--- src/rtl/vga_sync_rx.sv ---
// VGA sync receiver: recovers pixel coordinates from HS/VS and
// measures line/frame timing behind a three-state lock tracker.
module vga_sync_rx #(
    parameter int H_START  = 144,
    parameter int H_ACTIVE = 640,
    parameter int V_START  = 35,
    parameter int V_ACTIVE = 480
) (
    input  logic        CLK,
    input  logic        RST_N,
    input  logic        HS,
    input  logic        VS,
    input  logic [7:0]  PIX,
    output logic [9:0]  x,
    output logic [9:0]  y,
    output logic        de,
    output logic [7:0]  pix_out,
    output logic        frame_start,
    output logic        locked,
    output logic [10:0] h_total,
    output logic [10:0] v_total
);

    localparam logic [10:0] CMAX = 11'd2047;
    localparam logic [10:0] H_LO = 11'(H_START);
    localparam logic [10:0] H_HI = 11'(H_START + H_ACTIVE);
    localparam logic [10:0] V_LO = 11'(V_START);
    localparam logic [10:0] V_HI = 11'(V_START + V_ACTIVE);

    typedef enum logic [1:0] {
        UNLOCKED,
        ACQUIRE,
        LOCKED
    } lock_t;

    lock_t       state;
    lock_t       state_d;
    logic        hs1;
    logic        hs2;
    logic        vs1;
    logic        vs2;
    logic [7:0]  pix1;
    logic [7:0]  pix2;
    logic [10:0] hcnt;
    logic [10:0] vcnt;
    logic [10:0] ref_h;
    logic [10:0] ref_v;
    logic [10:0] h_meas;
    logic [10:0] v_meas;
    logic [10:0] h_cur;
    logic        hs_fall;
    logic        vs_fall;
    logic        ref_load;
    logic        win;
    logic        de_d;

    assign hs_fall = hs2 & ~hs1;
    assign vs_fall = vs2 & ~vs1;
    assign h_meas  = (hcnt == CMAX) ? CMAX : hcnt + 11'd1;
    assign v_meas  = (vcnt == CMAX) ? CMAX : vcnt + 11'd1;
    // line length as seen this cycle, including a line ending right now
    assign h_cur   = hs_fall ? h_meas : h_total;
    assign win     = (hcnt >= H_LO) && (hcnt < H_HI) &&
                     (vcnt >= V_LO) && (vcnt < V_HI);
    assign locked  = (state == LOCKED);
    assign de_d    = win && (state_d == LOCKED);

    always_ff @(posedge CLK or negedge RST_N) begin
        if (!RST_N) begin
            hs1  <= 1'b1;
            hs2  <= 1'b1;
            vs1  <= 1'b1;
            vs2  <= 1'b1;
            pix1 <= '0;
            pix2 <= '0;
        end else begin
            hs1  <= HS;
            hs2  <= hs1;
            vs1  <= VS;
            vs2  <= vs1;
            pix1 <= PIX;
            pix2 <= pix1;
        end
    end

    always_ff @(posedge CLK or negedge RST_N) begin
        if (!RST_N) begin
            hcnt        <= '0;
            vcnt        <= '0;
            h_total     <= '0;
            v_total     <= '0;
            frame_start <= 1'b0;
        end else begin
            if (hs_fall)
                hcnt <= '0;
            else if (hcnt != CMAX)
                hcnt <= hcnt + 11'd1;
            if (vs_fall)
                vcnt <= '0;
            else if (hs_fall && vcnt != CMAX)
                vcnt <= vcnt + 11'd1;
            if (hs_fall)
                h_total <= h_meas;
            if (vs_fall)
                v_total <= v_meas;
            frame_start <= vs_fall;
        end
    end

    always_ff @(posedge CLK or negedge RST_N) begin
        if (!RST_N)
            state <= UNLOCKED;
        else
            state <= state_d;
    end

    always_comb begin
        state_d  = state;
        ref_load = 1'b0;
        unique case (state)
            UNLOCKED: begin
                if (vs_fall) begin
                    state_d  = ACQUIRE;
                    ref_load = 1'b1;
                end
            end
            ACQUIRE: begin
                if (vs_fall) begin
                    if (h_cur == ref_h && v_meas == ref_v)
                        state_d = LOCKED;
                    else
                        ref_load = 1'b1;
                end
            end
            LOCKED: begin
                if ((hs_fall && h_meas != ref_h) ||
                    (vs_fall && v_meas != ref_v) ||
                    (hcnt == CMAX))
                    state_d = UNLOCKED;
            end
            default: state_d = UNLOCKED;
        endcase
    end

    always_ff @(posedge CLK or negedge RST_N) begin
        if (!RST_N) begin
            ref_h <= '0;
            ref_v <= '0;
        end else if (ref_load) begin
            ref_h <= h_cur;
            ref_v <= v_meas;
        end
    end

    // de is gated by the next lock state so an unlock blanks it at once
    always_ff @(posedge CLK or negedge RST_N) begin
        if (!RST_N) begin
            de      <= 1'b0;
            x       <= '0;
            y       <= '0;
            pix_out <= '0;
        end else begin
            de      <= de_d;
            x       <= de_d ? 10'(hcnt - H_LO) : '0;
            y       <= de_d ? 10'(vcnt - V_LO) : '0;
            pix_out <= pix2;
        end
    end

endmodule

--- config.mk ---
export PLATFORM = ihp-sg13g2
export DESIGN_NAME = vga_sync_rx
export DESIGN_NICKNAME = d
export VERILOG_FILES = /design/src/rtl/vga_sync_rx.sv
export SDC_FILE = /design/constraint.sdc
export NUM_CORES = 1
export LEC_CHECK = 0
export ABC_CLOCK_PERIOD_IN_PS = 2100
export BUFFER_PORTS_ARGS = -buffer_cell sg13g2_buf_2
export CELL_PAD_IN_SITES_DETAIL_PLACEMENT = 1
export CELL_PAD_IN_SITES_GLOBAL_PLACEMENT = 2
export CORE_MARGIN = 22
export CORE_UTILIZATION = 41
export CTS_CLUSTER_DIAMETER = 120
export DETAILED_ROUTE_END_ITERATION = 12
export PLACE_DENSITY = 0.84
export RECOVER_POWER = 100
export SLEW_MARGIN = 40
export SYNTH_ARGS = -nofsm -noshare
export SYNTH_HDL_FRONTEND = slang
export SYNTH_SLANG_ARGS = --single-unit
--- constraint.sdc ---
create_clock -name CLK -period 2.1 [get_ports CLK]
set_input_delay 0.315 -clock CLK [delete_from_list [all_inputs] [get_ports CLK]]
set_output_delay 0.315 -clock CLK [all_outputs]
set_load 0.05 [all_outputs]
Word-level counts from Yosys, hierarchy flattened:

Index checks and enable logic that the tools add are counted.

* bits in registers: 118
* latch bits: 0
* memory bits (writable): 0
* ROM bits: 0
* output and inout port bits: 53
* memories: 0

* add/subtract/negate cells: 4
* $mul: 0
* div/mod/pow operators: 0
* $lt $le $gt $ge: 4
* equality and inequality tests: 11
* shift operators: 0
* muxes and demuxes: 18
* bitwise gates (word level): 4
* reductions and logical operators: 13

Operators with widths (number)
* two-way mux 11 bit: 7
* adder 11 x 1 -> 11 bit (second input constant): 2
* equality test 11 bit: 2
* equality test 11 bit (second input constant): 2
* less-than comparator 11 x 10 -> 1 bit (second input constant): 2
* != test 11 bit: 2
* != test 11 bit (second input constant): 2
* two-way mux 10 bit: 2
* >= comparator 11 x 6 -> 1 bit (second input constant): 1
* >= comparator 11 x 8 -> 1 bit (second input constant): 1
* subtractor 10 x 6 -> 10 bit (second input constant): 1
* subtractor 10 x 8 -> 10 bit (second input constant): 1
* logical AND 1 bit: 8
* two-way mux 2 bit: 4
* case mux 2 bit (3 select lines): 1
* equality test 2 bit (second input constant): 2
* nonzero test 2 bit: 2
* two-way mux 1 bit: 3
* bitwise AND 1 bit: 2
* equality test 2 x 1 -> 1 bit (second input constant): 1
* zero test 2 bit: 1
* logical OR 1 bit: 2
* NOT 1 bit: 2
* case mux 1 bit (2 select lines): 1

Depth between registers and ports, before layout:

Gate-level depths: netlist of run 1.

* depth after elaboration: 11
* mapped depth: 13
* gate-level depth less buffers: 8

Worst setup path after synthesis of run 1:

OpenSTA, ideal clock, no wires.

* path kind: reg-to-reg
* start: register hcnt[0]
* end: register ref_h[2]
* arrival time: 1695 ps
* setup slack: 283 ps
* stages on the path, launching flop included: 13
* path buffers: 4
* clock period less this slack: 1817 ps
* path through: dfrbpq_1 buf_8 and4_1 buf_8 nand3_1 a221oi_1 xor2_1 or3_1 nor4_2 a21o_2 buf_8 buf_16 mux2_1

* cells in the longest elaborated chain, start to end: 8
* elaborated cells on any way between the ends: 9
* classes of those cells: 1 x add/sub; 2 x eq/ne; 5 x mux; 1 x reduce/logical

RTL lines
* start, declared: RTL line 44 `logic [10:0] hcnt;`
* start signal, assigned: RTL line 97 `hcnt <= hcnt + 11'd1;`
* adder 11 x 1 -> 11 bit or equality test 11 bit (tied branches): RTL line 59 `assign h_meas = (hcnt == CMAX) ? CMAX : hcnt + 11'd1;`
* two-way mux 11 bit *: RTL line 59
* two-way mux 11 bit *
* named net h_cur[9]: RTL line 50 `logic [10:0] h_cur;`
* equality test 11 bit *: RTL line 129 `if (h_cur == ref_h && v_meas == ref_v)`
* logical AND 1 bit *: RTL line 129
* two-way mux 1 bit *: RTL line 129
* two-way mux 1 bit *: RTL line 128 `if (vs_fall) begin`
* case mux 1 bit (2 select lines) *: RTL line 120 `unique case (state)`
* end signal, assigned: RTL line 150 `ref_h <= h_cur;`
* end, declared: RTL line 46 `logic [10:0] ref_h;`

The timed path passes the listed nets; every way through them passes the cells marked *.
A chain may end at the register's enable or synchronous reset.

Worst setup path in the final report of run 1:

* start: register hcnt[0]
* end: register x[6]

* cells in the longest elaborated chain, start to end: 11
* elaborated cells on any way between the ends: 23
* classes of those cells: 2 x add/sub; 2 x order compare; 4 x eq/ne; 7 x mux; 8 x reduce/logical

RTL lines
* adder 11 x 1 -> 11 bit or equality test 11 bit (tied branches): RTL line 59, 138
* two-way mux 11 bit: RTL line 59
* two-way mux 11 bit or != test 11 bit (tied branches)
* equality test 11 bit or logical AND 1 bit (tied branches): RTL line 129, 136
* logical AND 1 bit or logical OR 1 bit (tied branches): RTL line 129, 136
* two-way mux 2 bit or logical OR 1 bit (tied branches): RTL line 129, 137
* two-way mux 2 bit (on tied branches): RTL line 128, 136
* case mux 2 bit (3 select lines): RTL line 120
* equality test 2 bit: RTL line 66 `assign de_d = win && (state_d == LOCKED);`
* logical AND 1 bit: RTL line 66
* two-way mux 10 bit *: RTL line 164 `x <= de_d ? 10'(hcnt - H_LO) : '0;`
* end signal, assigned: RTL line 164
* end, declared: RTL line 14 `output logic [9:0] x,`

Every way passes the cells marked *; elsewhere a longest branch is shown, timed or not.

==> results.sh, run 1 <==
export IMPL_status="complete, but fails checks"
export IMPL_violations="max-fanout violations"
export IMPL_synth_simple_area_share=0.213
export IMPL_worst_pin_slew_ns=0.291
export IMPL_place_congestion=0.523
export IMPL_hold_violations=0
export IMPL_antenna_found_initial=0
export IMPL_placementRows=43
export IMPL_crit_path_max_fanout=8
export IMPL_track_usage=0.0760
export IMPL_clk_latency_ns=0.36
export IMPL_synth_xor_area_share=0.0549
export IMPL_dieArea_mm2=0.0443
export IMPL_path_class="reg2reg"
export IMPL_vdd_drop_max_v=0.00509
export IMPL_synth_cells=628
export IMPL_drc=0
export IMPL_area_delta_synth_final_pct=22.5
export IMPL_cts_root_buf="buf_8"
export IMPL_netlist_top_cells_area="dfrbpq_1, mux2_1, nor4_2, xnor2_1, nor2_1"
export IMPL_setup_viol_count_final=0
export IMPL_cts_tree="built"
export IMPL_max_slew_margin=0.884
export IMPL_nets=820
export IMPL_place_hpwl_um=19100
export IMPL_period_minus_slack_ns=2.10
export IMPL_postLayoutCellArea_mm2=0.0139
export IMPL_wl_metal3_um=10600
export IMPL_layout_drive_gt1_share=0.165
export IMPL_p_leak_nw=832
export IMPL_r2r_cells=12
export IMPL_metal4_length_um=786
export IMPL_synth_most_common_cell="dfrbpq_1"
export IMPL_regArea_mm2=0.00574
export IMPL_min_to="pix1[3]$_DFF_PN0_"
export IMPL_vias_per_cell=6.47
export IMPL_end_kind="flip-flop"
export IMPL_synth_flop_cell="dfrbpq_1"
export IMPL_synth_compound_area_share=0.0875
export IMPL_grt_pass1_vias=5432
export IMPL_vias=5284
export IMPL_synth_avg_cell_area_um2=18.1
export IMPL_r2r_start="hcnt[0]$_DFFE_PN0P_"
export IMPL_io_buffers=63
export IMPL_routed_top_layer="Metal5"
export IMPL_drtPass1Iterations=4
export IMPL_start_util=0.421
export IMPL_drv_fanout=1
export IMPL_n_fill_cell=1776
export IMPL_synth_distinct_cells=38
export IMPL_finalMaxSlewViolations=0
export IMPL_htreeDepth=5
export IMPL_synth_seq_cells=117
export IMPL_n_tap_cell=0
export IMPL_cts_sinks=117
export IMPL_crit_arrival_ns=2.31
export IMPL_worstHoldPathCells=1
export IMPL_fmax_mhz=477
export IMPL_drt_iter0_markers=298
export IMPL_synthMuxAreaShare=0.0622
export IMPL_yosys_warnings=1
export IMPL_routedWlPerCell_um=31.2
export IMPL_synth_fp_nets=640
export IMPL_clock_skew_ns=0.00812
export IMPL_grt_pass1_wl_um=38800
export IMPL_multi_input_area_mm2=0.00483
export IMPL_cp_required_ns=2.31
export IMPL_tns_ns=0
export IMPL_core_mm2=0.0270
export IMPL_antenna_left=0
export IMPL_holdCritStartpoint="PIX[3]"
export IMPL_placed_area_mm2=0.0120
export IMPL_cap_violations=0
export IMPL_overflow=0
export IMPL_worstReg2RegEnd="x[6]$_DFF_PN0_"
export IMPL_n_antenna_cell=0
export IMPL_numCtsBuffers=49
export IMPL_grt_max_degree=17
export IMPL_syn_area_mm2=0.0114
export IMPL_power_mw=7.53
export IMPL_die_h_um=211
export IMPL_cts_clk_slew_worst_paths_ns=0.02
export IMPL_holdCritPathClass="in2reg"
export IMPL_synth_top_area_share=0.504
export IMPL_io_pins=65
export IMPL_synth_comb_area_leader="simple AND/OR/NAND/NOR gates"
export IMPL_r2r_setup_slack_ns=0.003
export IMPL_critical_path_startpoint_type="flip-flop"
export IMPL_finalWirelength_um=25500
export IMPL_finalCritPeriodShare=0.998
export IMPL_wl_metal2_um=14100
export IMPL_yosysTopAreaCell="dfrbpq_1"
export IMPL_yosysSeqAreaShare=0.504
export IMPL_synth_common_cells="dfrbpq_1, nor2_1, mux2_1, nand2_1, o21ai_1"
export IMPL_clock_path_buffers=3
export IMPL_die_x_um=211
export IMPL_power_per_cell_area_mw_per_mm2=541
how the worst max path moves through the flow:
stage | startpoint | to | slack, ns | cells after the start
after detailed placement | hcnt[4]$_DFFE_PN0P_ | x[5]$_DFF_PN0_ | -0.1 | 10
final | hcnt[0]$_DFFE_PN0P_ | x[6]$_DFF_PN0_ | 0.003 | 12
after global routing | hcnt[0]$_DFFE_PN0P_ | y[8]$_DFF_PN0_ | -0.10 | 12
after global placement | hcnt[4]$_DFFE_PN0P_ | ref_h[2]$_DFFE_PN0P_ | -0.02 | 10
after floorplan | hcnt[0]$_DFFE_PN0P_ | ref_h[2]$_DFFE_PN0P_ | 0.28 | 12
after CTS | hcnt[3]$_DFFE_PN0P_ | x[9]$_DFF_PN0_ | 0.005 | 12
power breakdown:
group | internal [mW] | switching (mW)
clock | 2.27 | 0.891
sequential | 3.22 | 0.104
combinational | 0.427 | 0.617
kinds of logic (layout without fill, tap and decap cells):
kind of cell              count (synthesis)  in the layout
and+or+nand+nor                         244            244
DFF                                     117            117
AOI/OAI and AO/OA                        96             96
buffers and inverters                    88            277
xor gates and xnor gates                 43             43
muxes                                    39             39
other                                     1              1
sequential cells by signal, indices dropped and copies added (netlist names), 2 cells and up:
| name | count |
|---|---|
| x | 10 |
| y | 9 |
| ref_h | 11 |
| hcnt | 11 |
| ref_v | 11 |
| vcnt | 11 |
| v_total | 11 |
| h_total | 11 |
| pix2 | 8 |
| pix_out | 8 |
| state | 2 |
| pix1 | 8 |
cells in the final DEF (no fill, tap or decap), types with 12 or more instances in the layout:
master      n
nand3_1    24
buf_8      38
dfrbpq_1  114
a21oi_1    30
buf_1     141
inv_1      36
o21ai_1    33
nor4_2     22
nand2_1    38
and2_1     15
nand4_1    12
nor3_1     16
buf_16     16
xnor2_1    27
nor2_1     51
nor2b_1    15
mux2_1     39
xor2_1     16
buf_2      30
critical path, stage by stage (launching register included):
cell      delay, ns
dfrbpq_2       0.21
nand4_1        0.19
buf_2          0.13
buf_4          0.11
o21ai_1        0.12
nand3_1        0.15
nor4_2         0.14
nand4_1        0.13
o21ai_1        0.24
buf_1          0.15
a21oi_2        0.09
buf_8          0.14
nor4_2         0.15
per-stage QoR:
stage	setup slack (ns)	cells	hold WS (ns)	utilization
after floorplan	0.283	628	0.184	-
after global placement	-0.0177	730	0.184	0.446
after detailed placement	-0.0954	730	0.185	0.446
after CTS	0.00450	799	0.00165	0.507
after global routing	-0.101	817	0.000763	0.516
final	0.00326	817	0.0466	0.516
what timing repair did:
item	4_1_cts	5_1_grt
hold buffers	0	5
resized for setup	1	36
setup buffers	9	13
pin swaps	5	18
hold endpoints to repair	0	5
setup endpoints to repair	37	42
routing by layer:
| metal | global-route usage | vias to the layer above |
|---|---|---|
| Metal4 | 0.00120 | 4 |
| Metal5 | 0 | - |
| Metal2 | 0.200 | 2527 |
| Metal1 | - | 2625 |
| Metal3 | 0.113 | 128 |
area by class of cell:
class                   instances  share of cell area
flip-flops and latches        117               0.412
tie cells                       1            0.000521
inverters                      25             0.00977
repair buffers                192               0.119
multi-input cells             422               0.347
clock buffers                  49               0.108
clock inverters                11             0.00430
(Power assumes the default switching activity.)
==> run 2, diff against run 1 <==
==> constraint.sdc (replaced) <==
create_clock -name CLK -period 2.1 [get_ports CLK]
set_input_delay 0.105 -clock CLK [delete_from_list [all_inputs] [get_ports CLK]]
set_output_delay 0.105 -clock CLK [all_outputs]
set_load 0.05 [all_outputs]
==> results.sh, run 2 (synthesis gave the netlist of run 1 again) <==
export IMPL_crit_path_frequent_cell="buf_2"
export IMPL_whs_ns=0.189
export IMPL_vias_per_cell=6.33
export IMPL_worstReg2RegEnd="ref_h[10]$_DFFE_PN0P_"
export IMPL_switching_power_mw=1.61
export IMPL_place_congestion=0.525
export IMPL_period_minus_slack_ns=2.04
export IMPL_power_frac_comb=0.137
export IMPL_power_mw=7.53
export IMPL_die_h_um=211
export IMPL_cts_tree="built"
export IMPL_cp_slowest_cell="a21o_2"
export IMPL_io_buffers=63
export IMPL_vdd_drop_max_v=0.00573
export IMPL_seqPwrFrac=0.441
export IMPL_busiest_layer="Metal2"
export IMPL_crit_arrival_ns=2.28
export IMPL_endpoint="ref_h[10]$_DFFE_PN0P_"
export IMPL_routedWlPerCell_um=30.7
export IMPL_hold_violations=0
export IMPL_track_usage=0.0758
export IMPL_cts_clk_slew_worst_paths_ns=0.03
export IMPL_clk_latency_ns=0.37
export IMPL_finalCritPeriodShare=0.974
export IMPL_power_per_cell_area_mw_per_mm2=536
export IMPL_status="complete, but fails checks"
export IMPL_holdCritPathClass="reg2reg"
export IMPL_crit_chain="buf_2 -> buf_2 -> xor2_1 -> buf_1 -> nand3b_1 -> nand4_1 -> a21oi_1 -> nand3_1 -> nor4_2 -> a21o_2 -> buf_8 -> mux2_1"
export IMPL_p_clk_frac=0.422
export IMPL_vias=5251
export IMPL_holdCritStartpoint="pix2[5]$_DFF_PN0_"
export IMPL_placementRows=43
export IMPL_cp_required_ns=2.34
export IMPL_n_tap_cell=0
export IMPL_numCtsBuffers=49
export IMPL_cpPeakStageDelay_ns=0.28
export IMPL_placed_cells=729
export IMPL_drv_fanout=1
export IMPL_cap_violations=0
export IMPL_clock_path_buffers=3
export IMPL_cts_sinks=117
export IMPL_dp_slack_ns=-0.0600
export IMPL_clock_skew_ns=0.0152
export IMPL_crit_path_max_fanout=8
export IMPL_r2r_setup_slack_ns=0.06
export IMPL_r2r_start="hcnt[0]$_DFFE_PN0P_"
export IMPL_worst_pin_slew_ns=0.303
export IMPL_dieArea_mm2=0.0443
export IMPL_violations="max-fanout violations"
export IMPL_area_delta_synth_final_pct=23.4
export IMPL_startpoint="hcnt[0]$_DFFE_PN0P_"
export IMPL_critical_path_startpoint_type="flip-flop"
export IMPL_overflow=0
export IMPL_drt_iter0_markers=235
export IMPL_use_metal2=0.199
export IMPL_end_kind="flip-flop"
export IMPL_finalWirelength_um=25500
export IMPL_final_common_cell="buf_1"
export IMPL_grt_pass1_wl_um=38700
export IMPL_nets=832
export IMPL_stdcell_count=829
export IMPL_path_class="reg2reg"
export IMPL_finalMaxSlewViolations=0
export IMPL_place_hpwl_um=18700
export IMPL_die_x_um=211
export IMPL_p_leak_nw=824
export IMPL_fin_ws_ns=0.0555
export IMPL_switching_share=0.214
export IMPL_start_util=0.421
export IMPL_core_mm2=0.0270
export IMPL_cts_root_buf="buf_8"
export IMPL_n_antenna_cell=0
export IMPL_r2r_cells=12
export IMPL_antenna_left=0
export IMPL_antenna_found_initial=0
export IMPL_grt_use_metal4=0.000200
export IMPL_io_pins=65
export IMPL_layout_drive_gt1_share=0.163
export IMPL_max_slew_margin=0.879
export IMPL_drtPass1Iterations=4
export IMPL_p_int_mw=5.91
export IMPL_setup_viol_count_final=0
export IMPL_use_metal3=0.114
export IMPL_grt_pass1_vias=5489
export IMPL_fmax_mhz=489
export IMPL_htreeDepth=5
export IMPL_drc=0
export IMPL_grt_max_degree=17
export IMPL_final_cell_mix="buf_1, dfrbpq_1, nor2_1"
[run 2: layout make-up]
type	instances	area [um2]
clock buffer	49	1500
fill	1775	13000
inverter	25	136
clock inverter	11	59.9
multi-input combinational	422	4810
tie	1	7.26
timing repair buffer	204	1780
sequential	117	5740
[run 2: critical path, delay by kind of cell, from the launching register on]
kind,cells,cell delay (ns)
compound gates,2,0.40
simple gates,4,0.53
flops,1,0.22
xor+xnor,1,0.09
mux,1,0.16
buf+inv,4,0.51
[run 2: how the worst min path moves through the flow]
stage	to	slack (ns)	cells past startpoint
after floorplan	pix1[0]$_DFF_PN0_	0.14	0
after global placement	pix2[1]$_DFF_PN0_	0.18	0
after detailed placement	pix2[3]$_DFF_PN0_	0.19	0
after CTS	pix1[4]$_DFF_PN0_	0.17	2
after global routing	pix1[4]$_DFF_PN0_	0.15	2
final	pix_out[5]$_DFF_PN0_	0.19	0
[run 2: metal layers]
| layer | up-vias | wire length (um) |
|---|---|---|
| Metal1 | 2646 | - |
| Metal2 | 2517 | 14300 |
| Metal3 | 84 | 10600 |
| Metal4 | 4 | 468 |
| Metal5 | - | 8 |
[run 2: metrics by stage]
step | TNS [ns] | utilization | area, um2
after floorplan | 0 | - | 11400
after global placement | -0.176 | 0.446 | 12000
after detailed placement | -1.09 | 0.446 | 12000
after CTS | 0 | 0.513 | 13900
after global routing | -0.488 | 0.520 | 14000
final | 0 | 0.520 | 14000
[run 2: power groups by stage]
stage | registers [mW] | logic [mW] | clock network, mW
after detailed placement | 3.34 | 0.958 | 0
after CTS | 3.32 | 0.989 | 3.20
after global routing | 3.34 | 1.11 | 3.34
final | 3.32 | 1.03 | 3.18
after floorplan | 3.38 | 0.615 | 0
after global placement | 3.33 | 0.933 | 0
[run 2: what timing repair did]
action / 4_1_cts / 5_1_grt
hold buffers: 11 / 0
pin swaps: 4 / 27
setup buffers: 10 / 20
cloned: 0 / 0
setup endpoints to repair: 35 / 42
hold endpoints to repair: 11 / 0
resized for setup: 1 / 39
==> run 3, diff against run 2 <==
--- a/config.mk
+++ b/config.mk
@@ -14,7 +14,7 @@
 export CTS_CLUSTER_DIAMETER = 120
 export DETAILED_ROUTE_END_ITERATION = 12
 export PLACE_DENSITY = 0.84
-export RECOVER_POWER = 100
+export RECOVER_POWER = 50
 export SLEW_MARGIN = 40
 export SYNTH_ARGS = -nofsm -noshare
 export SYNTH_HDL_FRONTEND = slang
==> results.sh, run 3 (synthesis gave the netlist of run 1 again) <==
export IMPL_status="complete, but fails checks"
export IMPL_violations="max-fanout violations"
export IMPL_fmax_mhz=490
export IMPL_drv_fanout=1
export IMPL_drtPass1Iterations=4
export IMPL_clk_latency_ns=0.37
export IMPL_cts_tree="built"
export IMPL_grt_pass1_vias=5489
export IMPL_crit_chain="buf_2 -> buf_2 -> xor2_1 -> buf_1 -> nand3b_1 -> nand4_1 -> a21oi_1 -> nand3_1 -> nor4_2 -> a21o_2 -> buf_8 -> mux2_1"
export IMPL_switching_share=0.214
export IMPL_post_route_util=0.521
export IMPL_layout_drive_gt1_share=0.181
export IMPL_critical_path_startpoint_type="flip-flop"
export IMPL_drt_iter0_markers=231
export IMPL_place_hpwl_um=18700
export IMPL_setup_viol_count_final=0
export IMPL_grt_pass1_wl_um=38700
export IMPL_finalWirelength_um=25500
export IMPL_postLayoutCellArea_mm2=0.0141
export IMPL_n_tap_cell=0
export IMPL_die_h_um=211
export IMPL_overflow=0
export IMPL_switching_power_mw=1.62
export IMPL_antenna_found_initial=0
export IMPL_critical_path_top_delay_family="simple AND/OR/NAND/NOR gates"
export IMPL_path_buf_inv=4
export IMPL_hold_violations=0
export IMPL_clock_skew_ns=0.0112
export IMPL_period_minus_slack_ns=2.04
export IMPL_power_per_cell_area_mw_per_mm2=536
export IMPL_r2r_setup_slack_ns=0.06
export IMPL_stdcell_count=829
export IMPL_holdCritPathClass="reg2reg"
export IMPL_worst_pin_slew_ns=0.302
export IMPL_placementRows=43
export IMPL_end_kind="flip-flop"
export IMPL_dieArea_mm2=0.0443
export IMPL_power_frac_comb=0.138
export IMPL_p_leak_nw=824
export IMPL_tns_ns=0
export IMPL_path_class="reg2reg"
export IMPL_cpPeakStageDelay_ns=0.27
export IMPL_final_cell_mix="buf_1, dfrbpq_1, nor2_1"
export IMPL_drc=0
export IMPL_placed_area_mm2=0.0120
export IMPL_vias_per_cell=6.30
export IMPL_clock_path_buffers=3
export IMPL_final_common_cell="buf_1"
export IMPL_vias=5220
export IMPL_seqPwrFrac=0.441
export IMPL_cts_root_buf="buf_8"
export IMPL_placed_cells=729
export IMPL_cp_required_ns=2.34
export IMPL_max_slew_margin=0.879
export IMPL_numCtsBuffers=49
export IMPL_io_pins=65
export IMPL_crit_path_max_fanout=8
export IMPL_track_usage=0.0758
export IMPL_finalCritPeriodShare=0.972
export IMPL_htreeDepth=5
export IMPL_cp_slowest_cell="a21o_2"
export IMPL_p_clk_frac=0.422
export IMPL_place_congestion=0.525
export IMPL_io_buffers=63
export IMPL_n_fill_cell=1769
export IMPL_start_util=0.421
export IMPL_cap_violations=0
export IMPL_routedWlPerCell_um=30.7
export IMPL_area_delta_synth_final_pct=23.7
export IMPL_grt_max_degree=17
export IMPL_nets=832
export IMPL_die_x_um=211
export IMPL_vdd_drop_max_v=0.00620
export IMPL_n_antenna_cell=0
export IMPL_finalMaxSlewViolations=0
export IMPL_crit_arrival_ns=2.28
export IMPL_p_int_mw=5.92
export IMPL_antenna_left=0
export IMPL_crit_path_frequent_cell="buf_2"
export IMPL_core_mm2=0.0270
export IMPL_cts_clk_slew_worst_paths_ns=0.03
export IMPL_cts_sinks=117
## run 3: final timing paths
path / from / to / cells past startpoint
min: pix2[5]$_DFF_PN0_ / pix_out[5]$_DFF_PN0_ / 0
max in group asynchronous: RST_N / h_total[7]$_DFF_PN0_ / 5
min in group asynchronous: RST_N / ref_v[5]$_DFFE_PN0P_ / 2
max: hcnt[0]$_DFFE_PN0P_ / ref_h[10]$_DFFE_PN0P_ / 12
max reg2reg: hcnt[0]$_DFFE_PN0P_ / ref_h[10]$_DFFE_PN0P_ / 12
min reg2reg: pix2[5]$_DFF_PN0_ / pix_out[5]$_DFF_PN0_ / 0
## run 3: what timing repair did
action / CTS / global route
resized for setup: 1 / 39
setup buffers: 10 / 20
pin swaps: 4 / 27
hold buffers: 11 / 0
endpoints found under the setup margin: 35 / 42
endpoints found under the hold margin: 11 / 0
## run 3: power by group through the flow
stage	logic [mW]	clock network, mW	registers [mW]
after global routing	1.12	3.34	3.34
after detailed placement	0.958	0	3.34
after floorplan	0.615	0	3.38
final	1.04	3.18	3.32
after CTS	0.989	3.20	3.32
after global placement	0.933	0	3.33
## run 3: layer usage
metal | up-vias | global-route usage | wire (um)
Metal2 | 2491 | 0.199 | 14400
Metal5 | - | 0 | 0
Metal4 | 0 | 0.000200 | 403
Metal3 | 81 | 0.114 | 10600
Metal1 | 2648 | - | -
## run 3: cell type report
type,count,area (um2),share of cell area
Inverter,25,136,0.00967
Timing Repair Buffer,204,1810,0.129
Multi-Input combinational cell,422,4810,0.342
Sequential cell,117,5740,0.408
Tie cell,1,7.26,0.000516
Clock inverter,11,59.9,0.00426
Clock buffer,49,1500,0.107
## run 3: metrics by stage
stage	setup WS, ns	total power [mW]	hold slack (ns)
6_report	0.0582	7.54	0.189
5_1_grt	-0.0459	7.80	0.152
4_1_cts	0.00300	7.51	0.173
3_5_place_dp	-0.0600	4.30	0.186
3_3_place_gp	-0.0146	4.27	0.185
2_1_floorplan	0.283	3.99	0.137
## run 3: worst reg2reg max path: cells and delay by family (launching register included)
family | cells | stage delay [ns]
multiplexers | 1 | 0.16
XOR/XNOR | 1 | 0.09
AND/OR/NAND/NOR | 4 | 0.53
AO/OA/AOI/OAI | 2 | 0.39
buffers and inverters | 4 | 0.51
flip-flops | 1 | 0.22
